===== config.mk =====
export PLATFORM = ihp-sg13g2
export DESIGN_NAME = uart_rx_fifo
export DESIGN_NICKNAME = d
export VERILOG_FILES = /design/src/rtl/uart_rx_fifo.sv
export SDC_FILE = /design/constraint.sdc
export NUM_CORES = 1
export LEC_CHECK = 0
export BUFFER_PORTS_ARGS = -buffer_cell sg13g2_buf_2
export CORE_MARGIN = 22
export CORE_UTILIZATION = 35
export CTS_BUF_LIST = sg13g2_buf_8
export DETAILED_ROUTE_END_ITERATION = 12
export GPL_ROUTABILITY_DRIVEN = 0
export PLACE_DENSITY = 0.59
export SLEW_MARGIN = 20
export SYNTH_ARGS = -nofsm -noshare
export SYNTH_HDL_FRONTEND = slang
export SYNTH_SLANG_ARGS = --single-unit

===== constraint.sdc =====
create_clock -name clock -period 2.2 [get_ports clock]
set_clock_uncertainty 0.2 [all_clocks]
set_input_delay 0.22 -clock clock [delete_from_list [all_inputs] [get_ports clock]]
set_output_delay 0.22 -clock clock [all_outputs]
set_load 0.05 [all_outputs]

===== src/rtl/uart_rx_fifo.sv =====
// UART 8N1 receiver with a receive FIFO and a registered head.
// The line is oversampled at CLKS_PER_BIT clocks per bit, with sticky frame-error and overflow flags.
module uart_rx_fifo #(
  parameter int CLKS_PER_BIT = 234,
  parameter int DEPTH        = 16,
  parameter int CNT_W        = $clog2(DEPTH + 1)
) (
  input  logic             clock,
  input  logic             reset_n,
  input  logic             rx,
  output logic [7:0]       rd_data,
  output logic             rd_valid,
  input  logic             rd_ready,
  output logic [CNT_W-1:0] fifo_count,
  output logic             frame_err,
  output logic             overflow,
  input  logic             clear_err
);

  localparam int BW = $clog2(CLKS_PER_BIT);
  localparam int PW = $clog2(DEPTH);
  localparam logic [BW-1:0]    HALF_M1 = BW'(CLKS_PER_BIT / 2 - 1);
  localparam logic [BW-1:0]    FULL_M1 = BW'(CLKS_PER_BIT - 1);
  localparam logic [CNT_W-1:0] CNT_MAX = CNT_W'(DEPTH);

  typedef enum logic [2:0] {S_IDLE, S_START, S_DATA, S_STOP, S_BREAK} state_e;

  logic             rx_meta_q, rx_s_q;
  state_e           state_q, state_d;
  logic [BW-1:0]    baud_q, baud_d;
  logic [2:0]       idx_q, idx_d;
  logic [7:0]       shift_q, shift_d;
  logic             push, frame_set;

  logic [7:0]       mem_q [DEPTH];
  logic [PW-1:0]    wr_ptr_q, wr_ptr_d, rd_ptr_q, rd_ptr_d;
  logic [CNT_W-1:0] count_q, count_d;
  logic [7:0]       rd_data_q, rd_data_d;
  logic             frame_err_q, frame_err_d, overflow_q, overflow_d;
  logic             pop, full, push_ok, drop;

  // NOTE: sequential state uses non-blocking assignments so every flop samples pre-edge values.
  // The synchroniser resets to the idle-high level so no false start edge follows reset.
  always_ff @(posedge clock or negedge reset_n) begin
    if (!reset_n) begin
      rx_meta_q <= 1'b1;
      rx_s_q    <= 1'b1;
    end else begin
      rx_meta_q <= rx;
      rx_s_q    <= rx_meta_q;
    end
  end

  // NOTE: every signal driven here gets a default first, so no path can infer a latch.
  always_comb begin
    state_d   = state_q;
    baud_d    = baud_q;
    idx_d     = idx_q;
    shift_d   = shift_q;
    push      = 1'b0;
    frame_set = 1'b0;
    unique case (state_q)
      S_IDLE: begin
        if (!rx_s_q) begin
          state_d = S_START;
          baud_d  = '0;
        end
      end
      S_START: begin
        if (baud_q == HALF_M1) begin
          baud_d  = '0;
          idx_d   = '0;
          state_d = rx_s_q ? S_IDLE : S_DATA;
        end else begin
          baud_d = baud_q + BW'(1);
        end
      end
      S_DATA: begin
        if (baud_q == FULL_M1) begin
          baud_d          = '0;
          shift_d[idx_q]  = rx_s_q;
          if (idx_q == 3'd7) state_d = S_STOP;
          else               idx_d   = idx_q + 3'd1;
        end else begin
          baud_d = baud_q + BW'(1);
        end
      end
      S_STOP: begin
        if (baud_q == FULL_M1) begin
          baud_d = '0;
          if (rx_s_q) begin
            push    = 1'b1;
            state_d = S_IDLE;
          end else begin
            frame_set = 1'b1;
            state_d   = S_BREAK;
          end
        end else begin
          baud_d = baud_q + BW'(1);
        end
      end
      S_BREAK: begin
        if (rx_s_q) state_d = S_IDLE;
      end
      default: state_d = S_IDLE;
    endcase
  end

  always_ff @(posedge clock or negedge reset_n) begin
    if (!reset_n) begin
      state_q <= S_IDLE;
      baud_q  <= '0;
      idx_q   <= '0;
      shift_q <= '0;
    end else begin
      state_q <= state_d;
      baud_q  <= baud_d;
      idx_q   <= idx_d;
      shift_q <= shift_d;
    end
  end

  assign full    = (count_q == CNT_MAX);
  assign pop     = (count_q != '0) && rd_ready;
  assign push_ok = push && (!full || pop);
  assign drop    = push && full && !pop;

  always_comb begin
    wr_ptr_d  = wr_ptr_q;
    rd_ptr_d  = rd_ptr_q;
    count_d   = count_q;
    rd_data_d = rd_data_q;
    if (push_ok) wr_ptr_d = wr_ptr_q + PW'(1);
    if (pop)     rd_ptr_d = rd_ptr_q + PW'(1);
    if (push_ok && !pop)      count_d = count_q + CNT_W'(1);
    else if (!push_ok && pop) count_d = count_q - CNT_W'(1);
    // The head register is fed straight from the shifter when the pushed byte becomes the head.
    if (push_ok && (count_q == '0 || (count_q == CNT_W'(1) && pop)))
      rd_data_d = shift_q;
    else if (pop && count_q > CNT_W'(1))
      rd_data_d = mem_q[rd_ptr_q + PW'(1)];
  end

  assign frame_err_d = frame_set | (frame_err_q & ~clear_err);
  assign overflow_d  = drop      | (overflow_q  & ~clear_err);

  always_ff @(posedge clock or negedge reset_n) begin
    if (!reset_n) begin
      wr_ptr_q    <= '0;
      rd_ptr_q    <= '0;
      count_q     <= '0;
      rd_data_q   <= '0;
      frame_err_q <= 1'b0;
      overflow_q  <= 1'b0;
    end else begin
      wr_ptr_q    <= wr_ptr_d;
      rd_ptr_q    <= rd_ptr_d;
      count_q     <= count_d;
      rd_data_q   <= rd_data_d;
      frame_err_q <= frame_err_d;
      overflow_q  <= overflow_d;
    end
  end

  // NOTE: the storage array has no reset; the pointers and count alone define which entries are live.
  always_ff @(posedge clock) begin
    if (push_ok) mem_q[wr_ptr_q] <= shift_q;
  end

  assign rd_data    = rd_data_q;
  assign rd_valid   = (count_q != '0);
  assign fifo_count = count_q;
  assign frame_err  = frame_err_q;
  assign overflow   = overflow_q;

endmodule


Word-level counts from Yosys, hierarchy flattened
Memories as Yosys holds them, arrays and structs flattened. Cells that the tools add are included.

Input bits: 5. Bits in writable memories: 128. Word-level logic and storage cells: 102. Output and inout port bits: 16. Bits in registers: 47. Memories: 1.

Bitwise gates (word level): 5. Multiplexer cells: 32. Eq/ne operators: 16. Add/sub/neg operators: 6. Reductions and logical operators: 27. Magnitude comparators: 3.

Memories: mem_q (words 16, width 8, rd ports 1, clocked after Yosys merged registers in 0, write ports 1, RTL line 35) `logic [7:0] mem_q [DEPTH];`.

Operators with widths (number): 2-to-1 mux 8 bit (5); 2-to-1 mux 3 bit (10); one-hot mux 8 bit (3 select lines) (1); one-hot mux 3 bit (5 select lines) (1); inequality test 2 bit, second input constant (7); logical AND 1 bit (10); 2-to-1 mux 5 bit (2); 2-to-1 mux 1 bit (9); adder 4 x 1 -> 4 bit, second input constant (2); adder 8 x 1 -> 8 bit, second input constant (1); bitwise mux 8 bit (1); == test 8 x 7 -> 1 bit, second input constant (1); == test 8 bit, second input constant (1); == test 3 x 2 -> 1 bit, second input constant (2); == test 3 bit, second input constant (2); one-hot mux 3 bit (2 select lines) (1); AND reduction 6 bit (1); nonzero test 2 bit (3); adder 5 x 1 -> 5 bit, second input constant (1); == test 5 x 1 -> 1 bit, second input constant (1); == test 5 bit, second input constant (1); > comparator 5 x 1 -> 1 bit, second input constant (1); zero test 5 bit (1); nonzero test 5 bit (1); other kinds (17) (23).

Depth between registers and ports, before layout
Gate-level depths: netlist (run 1).

Depth after elaboration: 8. Mapped depth: 9.

Worst setup path before layout (run 1)
Ideal clock, no wire load.

Path type: reg2reg. From: reg count_q[0], in the netlist fifo_count[0]. To: mem mem_q[14][0]. Data required time: 1878 ps. Cell stages (with the launch flop): 9. Buffers on the path: 3. Data arrival time: 1365 ps. Path slack: 513 ps. Cells stage by stage: dfrbpq_1 > buf_8 > nor4_2 > and3_1 > buf_4 > nor4_1 > nor2b_1 > buf_4 > mux2_1.

Cells in the longest elaborated chain, start to end: 6. Elaborated cells between the ends (all ways): 8. Classes of those cells: eq/ne: 1; mux: 2; reduce/logical: 5.

RTL lines: from (decl) (RTL line 37) `logic [CNT_W-1:0] count_q, count_d;`; from (signal assigned) (RTL line 158) `count_q <= count_d;`; == test 5 bit / nonzero test 5 bit (equally long branches) (RTL line 123, 124); zero test 1 bit / logical AND 1 bit (equally long branches) (RTL line 125, 124); logical OR 1 bit (*) (RTL line 125) `assign push_ok = push && (!full || pop);`; logical AND 1 bit (*) (RTL line 125); 2-to-1 mux 1 bit (*) (RTL line 167) `if (push_ok) mem_q[wr_ptr_q] <= shift_q;`; 2-to-1 mux 1 bit (implied by the code) (*) (RTL line 167); to (decl) (RTL line 35).

Mark *: on every way between the ends. The rest lies on a longest branch, timed or not.

Worst setup path in the final report (run 1)
From: reg baud_q[5]. To: mem mem_q[11][7].

Cells in the longest elaborated chain, start to end: 6.

RTL lines: from (decl) (RTL line 30) `logic [BW-1:0] baud_q, baud_d;`; from (signal assigned) (RTL line 117) `baud_q <= baud_d;`; == test 8 bit (RTL line 89) `if (baud_q == FULL_M1) begin`; 2-to-1 mux 1 bit (RTL line 89); 2-to-1 mux 1 bit (RTL line 62) `unique case (state_q)`; logical AND 1 bit (RTL line 125); 2-to-1 mux 1 bit (RTL line 167); 2-to-1 mux 1 bit (implied by the code) (RTL line 167).

No other way between the ends.

==> results of run 1 <==
[layout by cell type (no fill, tap or decap), types with 4 or more instances in the layout]
cell and count:
inv_1 29, mux4_1 31, nor2_1 25, dfrbpq_1 175, buf_2 27, and2_1 7
xor2_1 8, nand3_1 22, nor3_1 11, nor4_2 4, xnor2_1 14, a21oi_1 8
nor2b_1 11, nand3b_1 4, mux2_1 156, buf_8 49, nor4_1 5, o21ai_1 6
nand4_1 8, buf_1 60, tiehi 128, nand2_1 34, a22oi_1 12, dlygate4sd3_1 4
[per-layer routing]
layer	track usage	part of all wire
Metal3	0.0904	0.47
Metal4	0	0.0035
Metal5	0	0.00032
Metal2	0.126	0.53
[cells by family after synthesis]
logic type                synth area share
AOI/OAI and AO/OA                   0.0211
DFF                                  0.557
other                             0.000471
buffers and inverters               0.0490
muxes                                0.261
xor gates and xnor gates            0.0207
and+or+nand+nor                     0.0912
[worst paths after layout]
kind                                       startpoint                         to  slack, ps
worst max-delay path            baud_q[5]$_DFFE_PN0P_     mem_q[11][7]$_DFFE_PP_        380
worst min-delay path                         rd_ready  fifo_count[1]$_DFFE_PN0P_         60
worst max register to register  baud_q[5]$_DFFE_PN0P_     mem_q[11][7]$_DFFE_PP_        380
worst min register to register    frame_err$_DFF_PN0_        frame_err$_DFF_PN0_         90
max in group asynchronous                     reset_n     rd_data[1]$_DFFE_PN0P_        960
min in group asynchronous                     reset_n     shift_q[1]$_DFFE_PN0P_        290
[registers in the layout, summed over array words and instances, names as in the netlist]
signal / count
rd_data: 8
baud_q: 8
rd_ptr_q: 4
mem_q: 128
idx_q: 3
wr_ptr_q: 4
rx_meta_q: 1
state_q: 3
shift_q: 8
overflow: 1
fifo_count: 5
frame_err: 1
rx_s_q: 1
[power breakdown]
group / internal, mW / switching [mW] / total, mW
Sequential: 4.51 / 0.105 / 4.62
Clock: 1.65 / 0.951 / 2.60
Combinational: 0.972 / 0.734 / 1.71
Total: 7.14 / 1.79 / 8.93
[worst min-delay path: stages]
cell     delay, ps
buf_2           70
nor2b_1         70
a21oi_1         80
a22oi_1         80
[through the flow]
stage	instances	utilization	total power, mW	area, sq um	worst slack (ps)
6_report	861	0.405	8.93	17600	381
5_1_grt	861	0.405	9.26	17600	246
4_1_cts	861	0.405	8.99	17600	362
3_5_place_dp	793	0.375	6.37	16300	377
3_3_place_gp	793	0.375	6.37	16300	386
2_1_floorplan	769	-	6.12	16300	513
[area by class of cell]
class	count	area, sq um	area share
timing repair buffer	91	746	0.0423
clock buffer	49	1160	0.0656
clock inverter	15	81.6	0.00463
tie	128	929	0.0527
inverter	14	76.2	0.00432
multi-input combinational	389	6060	0.344
sequential	175	8570	0.487
==> results.json, run 1 <==
{
  "status": "finished, violations left",
  "violations": "fanout limit",
  "reg2regPathDepth": 5,
  "hold_slack_ps": 63.3,
  "cts_tree": "built",
  "post-route-min-period_ps": 1820,
  "worst-path-stages": 5,
  "drive_gt1_frac": 0.0999,
  "critPathBufInv": 0,
  "cts-root-buf": "buf_8",
  "io-pin-count": 21,
  "holdPathStages": 4,
  "gr-total-overflow": 0,
  "critPathTopFamily": "simple AND/OR/NAND/NOR gates",
  "dieArea_sq_um": 64400,
  "die_h_um": 254,
  "synth_top_area_frac": 0.557,
  "die-width_um": 254,
  "metal3WireLength_mm": 11.6,
  "slew_headroom": 0.830,
  "cts_buffer_depth": 3,
  "routedWlPerCell_um": 28.8,
  "setup_viol": 0,
  "synth_area_sq_um": 15400,
  "start_kind": "flip-flop",
  "io_buffers": 20,
  "synth_cells": 642,
  "hold_viol_final": 0,
  "via_per_inst": 5.85,
  "synth-warning-count": 1,
  "fillers": 2631,
  "h-tree-depth": 5,
  "vdd_ir_drop_max_mv": 5.76,
  "power_density_nw_per_um2": 507,
  "coreArea_sq_um": 43500,
  "yosysSeqAreaShare": 0.557,
  "hpwlAfterDp_mm": 18.1,
  "track_usage": 0.0532,
  "rsz0062_at_grt": "false",
  "placementRows": 55,
  "num_vias": 5039,
  "clkTransAtPathRegs_ps": 30,
  "yosys-top-cells-count": "175 x dfrbpq_1, 156 x mux2_1, 34 x nand2_1, 31 x mux4_1, 28 x buf_1",
  "period_share": 0.827,
  "grt_pass1_wl_mm": 39.1,
  "synth-seq-cells": 175,
  "hold_class": "input port to flip-flop",
  "clk_latency_ps": 310,
  "post_cts_resize_count": 0,
  "cellLeakagePower_nw": 1710,
  "cap_viol_max_count": 0,
  "cts.sink_count": 175,
  "routed_wl_mm": 24.8,
  "metal4_length_um": 87,
  "cp-end-kind": "flip-flop",
  "ys_types": 35,
  "yosysTopAreaCell": "dfrbpq_1",
  "ctsHoldBuffers": 4,
  "worst_pin_slew_ps": 427,
  "avgSynthCellArea_sq_um": 24.0,
  "crit_fanout": 8,
  "tap_cells": 0,
  "synth_area_leaders": "dfrbpq_1 56%, mux2_1 18%, mux4_1 7.7%, nand2_1 1.6%, buf_1 1.3%",
  "drv_fanout": 1,
  "cts_setup_buffers": 0,
  "worstPathCellList": "nand3b_1 -> or4_1 -> nor3_2 -> nor2b_2 -> mux2_1",
  "antenna_found_initial": 0,
  "critical_path_class": "flip-flop to flip-flop",
  "nets": 853,
  "drt_iter0_markers": 139,
  "synthFlopType": "dfrbpq_1",
  "slew_violations": 0,
  "grt_max_degree": 17,
  "crit_required_ps": 2180,
  "synth_most_common_cell": "dfrbpq_1",
  "cp_slowest_cell": "or4_1",
  "cpPeakStageDelay_ps": 330,
  "critical_path_arrival_ps": 1800,
  "start_util": 0.354,
  "drcViolationCount": 0,
  "max_freq_mhz": 550,
  "area_growth_pct": 14.5,
  "grt_pass1_vias": 5606,
  "finalSetupTns_ps": 0,
  "ant_nets": 0,
  "num_antenna_cells": 0,
  "first_pass_iters": 4,
  "wirelength_metal2_mm": 13.1,
  "cts_buffers": 49
}
(Power assumes the default switching activity.)
==> inputs of run 2 (changes only) <==
==> constraint.sdc (replaced) <==
create_clock -name clock -period 1.8 [get_ports clock]
set_clock_uncertainty 0.2 [all_clocks]
set_input_delay 0.18 -clock clock [delete_from_list [all_inputs] [get_ports clock]]
set_output_delay 0.18 -clock clock [all_outputs]
set_load 0.05 [all_outputs]
==> results.json, run 2 (synthesized netlist as in run 1, its figures left out) <==
{
  "grt_pass1_wl_mm": 39.4,
  "dpl-instance-area_sq_um": 16500,
  "dp_cells": 804,
  "area_growth_pct": 15.6,
  "worstPathCellList": "dlygate4sd3_1 -> buf_2 -> inv_1 -> and3_1 -> nor4_2 -> and4_1 -> mux2_1",
  "num_vias": 5167,
  "drcViolationCount": 0,
  "largest-register": "mem_q",
  "finalPower_mw": 10.9,
  "first_pass_iters": 5,
  "start_util": 0.354,
  "finalNonFillerCells": 876,
  "coreArea_sq_um": 43500,
  "largest_reg_flops": 128,
  "power_density_nw_per_um2": 615,
  "die-width_um": 254,
  "num_antenna_cells": 0,
  "cpPeakStageDelay_ps": 380,
  "ff2ff_setup_slack_ps": 140,
  "antenna_found_initial": 0,
  "tap_cells": 0,
  "h-tree-depth": 5,
  "io-pin-count": 21,
  "cts-root-buf": "buf_8",
  "cts_buffer_depth": 3,
  "drive_gt1_frac": 0.120,
  "period_share": 0.941,
  "status": "finished, violations left",
  "die_h_um": 254,
  "dieArea_sq_um": 64400,
  "routedWlPerCell_um": 28.6,
  "critical_path_arrival_ps": 1680,
  "track_usage": 0.0531,
  "hpwlAfterDp_mm": 18.1,
  "final_common_cell": "dfrbpq_1",
  "worst_pin_slew_ps": 379,
  "cts_buffers": 49,
  "slew_headroom": 0.849,
  "post-route-util": 0.409,
  "nets": 868,
  "crit_required_ps": 1780,
  "drv_fanout": 1,
  "clk_latency_ps": 300,
  "cts_tree": "built",
  "vdd_ir_drop_max_mv": 13.4,
  "placementRows": 55,
  "grt_max_degree": 17,
  "io_buffers": 20,
  "finalInstanceArea_sq_um": 17800,
  "critical_path_class": "input port to flip-flop",
  "routed_wl_mm": 25.1,
  "cellLeakagePower_nw": 1700,
  "gr-total-overflow": 0,
  "cap_viol_max_count": 0,
  "mostFrequentLayoutCells": "175 x dfrbpq_1, 156 x mux2_1, 128 x tiehi",
  "hold_class": "flip-flop to flip-flop",
  "violations": "fanout limit",
  "grt_pass1_vias": 5639,
  "drt_iter0_markers": 198,
  "finalSetupTns_ps": 0,
  "slew_violations": 0,
  "setup_viol": 0,
  "cp_slowest_cell": "and4_1",
  "clkTransAtPathRegs_ps": 30,
  "start_kind": "input port",
  "via_per_inst": 5.90,
  "cp-end-kind": "flip-flop",
  "hold_viol_final": 0,
  "ant_nets": 0,
  "rsz0062_at_grt": "false",
  "max_freq_mhz": 590,
  "crit_fanout": 8,
  "post-route-min-period_ps": 1690,
  "cts.sink_count": 175
}
[run 2: cell types whose count changed in the layout (fill, tap and decap cells not counted)]
cell / before / now
nor2_2: 0 / 1
buf_1: 60 / 56
buf_8: 49 / 50
buf_4: 0 / 2
nor2_1: 25 / 24
dlygate4sd3_1: 4 / 5
buf_2: 27 / 42
[run 2: metal layers]
metal / up-vias / global-route usage / wire length, um
Metal5: - / 0 / 7
Metal4: 2 / 0 / 200
Metal3: 22 / 0.0875 / 11500
Metal2: 2351 / 0.129 / 13400
Metal1: 2792 / - / -
[run 2: final timing paths]
path	from	end	cells past startpoint
setup / recovery	rd_ready	mem_q[13][0]$_DFFE_PP_	7
hold / removal	frame_err$_DFF_PN0_	frame_err$_DFF_PN0_	2
setup reg to reg	baud_q[5]$_DFFE_PN0P_	mem_q[7][4]$_DFFE_PP_	6
hold reg to reg	frame_err$_DFF_PN0_	frame_err$_DFF_PN0_	2
max in group asynchronous	reset_n	fifo_count[3]$_DFFE_PN0P_	4
min in group asynchronous	reset_n	idx_q[0]$_DFFE_PN0P_	2
[run 2: layout make-up]
class / instances / area (sq um)
clock inverter: 15 / 81.6
tie: 128 / 929
clock buffer: 49 / 1160
fill: 2586 / 25700
sequential: 175 / 8570
timing repair buffer: 106 / 922
multi-input combinational: 389 / 6060
inverter: 14 / 76.2
[run 2: stage by stage]
step / hold slack (ps) / setup WS (ps)
after CTS: 93.7 / 117
final: 95.6 / 106
after detailed placement: -12.1 / 136
after global routing: 107 / 3.25
after floorplan: -16.4 / 113
after global placement: -12.6 / 131
[run 2: where the power goes]
group          total, mW  internal, mW  switching [mW]
clock               3.19          2.02            1.17
combinational       2.10          1.21           0.897
sequential          5.65          5.52           0.137
total               10.9          8.74            2.20
[run 2: worst max-delay path: cells and delay by family]
family	cells	cell delay (ps)
muxes	1	220
and+or+nand+nor	3	780
buffers and inverters	3	490
[run 2: what timing repair did]
action | 4_1_cts | 5_1_grt
hold buffers | 5 | 0
setup buffers | 0 | 3
gates resized for setup | 0 | 1
endpoints found under the hold margin | 8 | 0
setup endpoints to repair | 0 | 5
==> inputs of run 3 (changes only) <==
==> constraint.sdc (replaced) <==
create_clock -name clock -period 1.8 [get_ports clock]
set_clock_uncertainty 0.2 [all_clocks]
set_input_delay 0.36 -clock clock [delete_from_list [all_inputs] [get_ports clock]]
set_output_delay 0.36 -clock clock [all_outputs]
set_load 0.05 [all_outputs]
==> results.json, run 3 (synthesized netlist as in run 1, its figures left out) <==
{
  "status": "finished, violations left",
  "violations": "fanout limit",
  "finalNonFillerCells": 880,
  "cts-root-buf": "buf_8",
  "rsz0062_at_grt": "false",
  "tap_cells": 0,
  "grt_pass1_vias": 5672,
  "antenna_found_initial": 0,
  "nets": 872,
  "slew_headroom": 0.863,
  "finalPower_mw": 10.9,
  "post-place-ws_ps": 60.9,
  "hold_class": "flip-flop to flip-flop",
  "finalSetupTns_ps": 0,
  "routedWlPerCell_um": 29.9,
  "coreArea_sq_um": 43500,
  "register_area_sq_um": 8570,
  "period_share": 0.923,
  "die_h_um": 254,
  "critical_path_arrival_ps": 1650,
  "switchingPower_mw": 2.20,
  "hold_viol_final": 0,
  "drive_gt1_frac": 0.123,
  "hpwlAfterDp_mm": 18.9,
  "first_pass_iters": 4,
  "multi_input_area_sq_um": 6060,
  "max_freq_mhz": 602,
  "die-width_um": 254,
  "cts_tree": "built",
  "start_util": 0.354,
  "grt_max_degree": 17,
  "clkTransAtPathRegs_ps": 30,
  "num_vias": 5202,
  "via_per_inst": 5.91,
  "cp-end-kind": "flip-flop",
  "grt_pass1_wl_mm": 40.6,
  "h-tree-depth": 5,
  "drv_fanout": 1,
  "drt_iter0_markers": 226,
  "p_int_mw": 8.74,
  "dieArea_sq_um": 64400,
  "io_buffers": 20,
  "cts.sink_count": 175,
  "final_common_cell": "dfrbpq_1",
  "crit_required_ps": 1780,
  "p_seq_frac": 0.517,
  "p_sw_frac": 0.201,
  "fillers": 2586,
  "p_comb_frac": 0.191,
  "clkPwrFrac": 0.292,
  "largest-register": "mem_q",
  "vdd_ir_drop_max_mv": 7.03,
  "crit_fanout": 6,
  "hold_slack_ps": 95.1,
  "cap_viol_max_count": 0,
  "setup_ws_ps": 138,
  "slew_violations": 0,
  "largest_reg_flops": 128,
  "mostFrequentLayoutCells": "175 x dfrbpq_1, 156 x mux2_1, 128 x tiehi",
  "critical_path_class": "flip-flop to flip-flop",
  "setup_viol": 0,
  "clk_latency_ps": 310,
  "worst_pin_slew_ps": 344,
  "drcViolationCount": 0,
  "track_usage": 0.0556,
  "start_kind": "flip-flop",
  "gr-total-overflow": 0,
  "placementRows": 55,
  "dp_cells": 808,
  "routed_wl_mm": 26.3,
  "post-route-min-period_ps": 1660,
  "power_density_nw_per_um2": 613,
  "cts_buffers": 49,
  "cellLeakagePower_nw": 1700,
  "num_antenna_cells": 0,
  "ant_nets": 0,
  "io-pin-count": 21,
  "cts_buffer_depth": 3,
  "area_growth_pct": 15.9
}
## run 3: power by group through the flow
| stage | Clock [mW] | Sequential [mW] | Combinational (mW) |
|---|---|---|---|
| floorplan | 0 | 5.73 | 1.75 |
| global placement | 0 | 5.70 | 2.07 |
| detailed placement | 0 | 5.70 | 2.06 |
| CTS | 3.24 | 5.65 | 2.08 |
| global route | 3.41 | 5.67 | 2.22 |
| finish | 3.19 | 5.65 | 2.09 |
## run 3: worst max-delay path: stages, from the launching register on
cell	delay (ps)
dfrbpq_1	220
nand3_1	130
or4_1	300
nor3_2	150
nor2b_1	170
buf_2	170
mux2_1	180
## run 3: worst paths after layout
check	to	start	slack [ps]	cells past startpoint
max in group asynchronous	fifo_count[2]$_DFFE_PN0P_	reset_n	850	3
max reg2reg	mem_q[7][2]$_DFFE_PP_	baud_q[0]$_DFFE_PN0P_	140	6
min in group asynchronous	idx_q[1]$_DFFE_PN0P_	reset_n	110	1
min	frame_err$_DFF_PN0_	frame_err$_DFF_PN0_	100	2
max	mem_q[7][2]$_DFFE_PP_	baud_q[0]$_DFFE_PN0P_	140	6
min reg2reg	frame_err$_DFF_PN0_	frame_err$_DFF_PN0_	100	2
## run 3: metrics by stage
step / util / cell area [sq um]
final: 0.410 / 17900
after global routing: 0.410 / 17900
after CTS: 0.409 / 17800
after detailed placement: 0.379 / 16500
after global placement: 0.379 / 16500
after floorplan: - / 16300
## run 3: repair_timing
item	in CTS	in global routing
setup endpoints to repair	0	90
setup buffers	0	5
gates resized for setup	0	1
hold endpoints to repair	3	0
hold buffers	3	0
## run 3: area by class of cell
| class | instances | share of cell area |
|---|---|---|
| Clock inverter | 15 | 0.00457 |
| Clock buffer | 49 | 0.0647 |
| Timing Repair Buffer | 110 | 0.0546 |
| Multi-Input combinational cell | 389 | 0.339 |
| Inverter | 14 | 0.00427 |
| Sequential cell | 175 | 0.480 |
| Tie cell | 128 | 0.0520 |
## run 3: routing by layer
layer / track usage / vias up / routed length, um / share of wire
Metal5: 0 / - / 12 / 0.00046
Metal4: 0 / 2 / 439 / 0.017
Metal3: 0.0925 / 44 / 11900 / 0.45
Metal2: 0.134 / 2350 / 13900 / 0.53
Metal1: - / 2806 / - / -
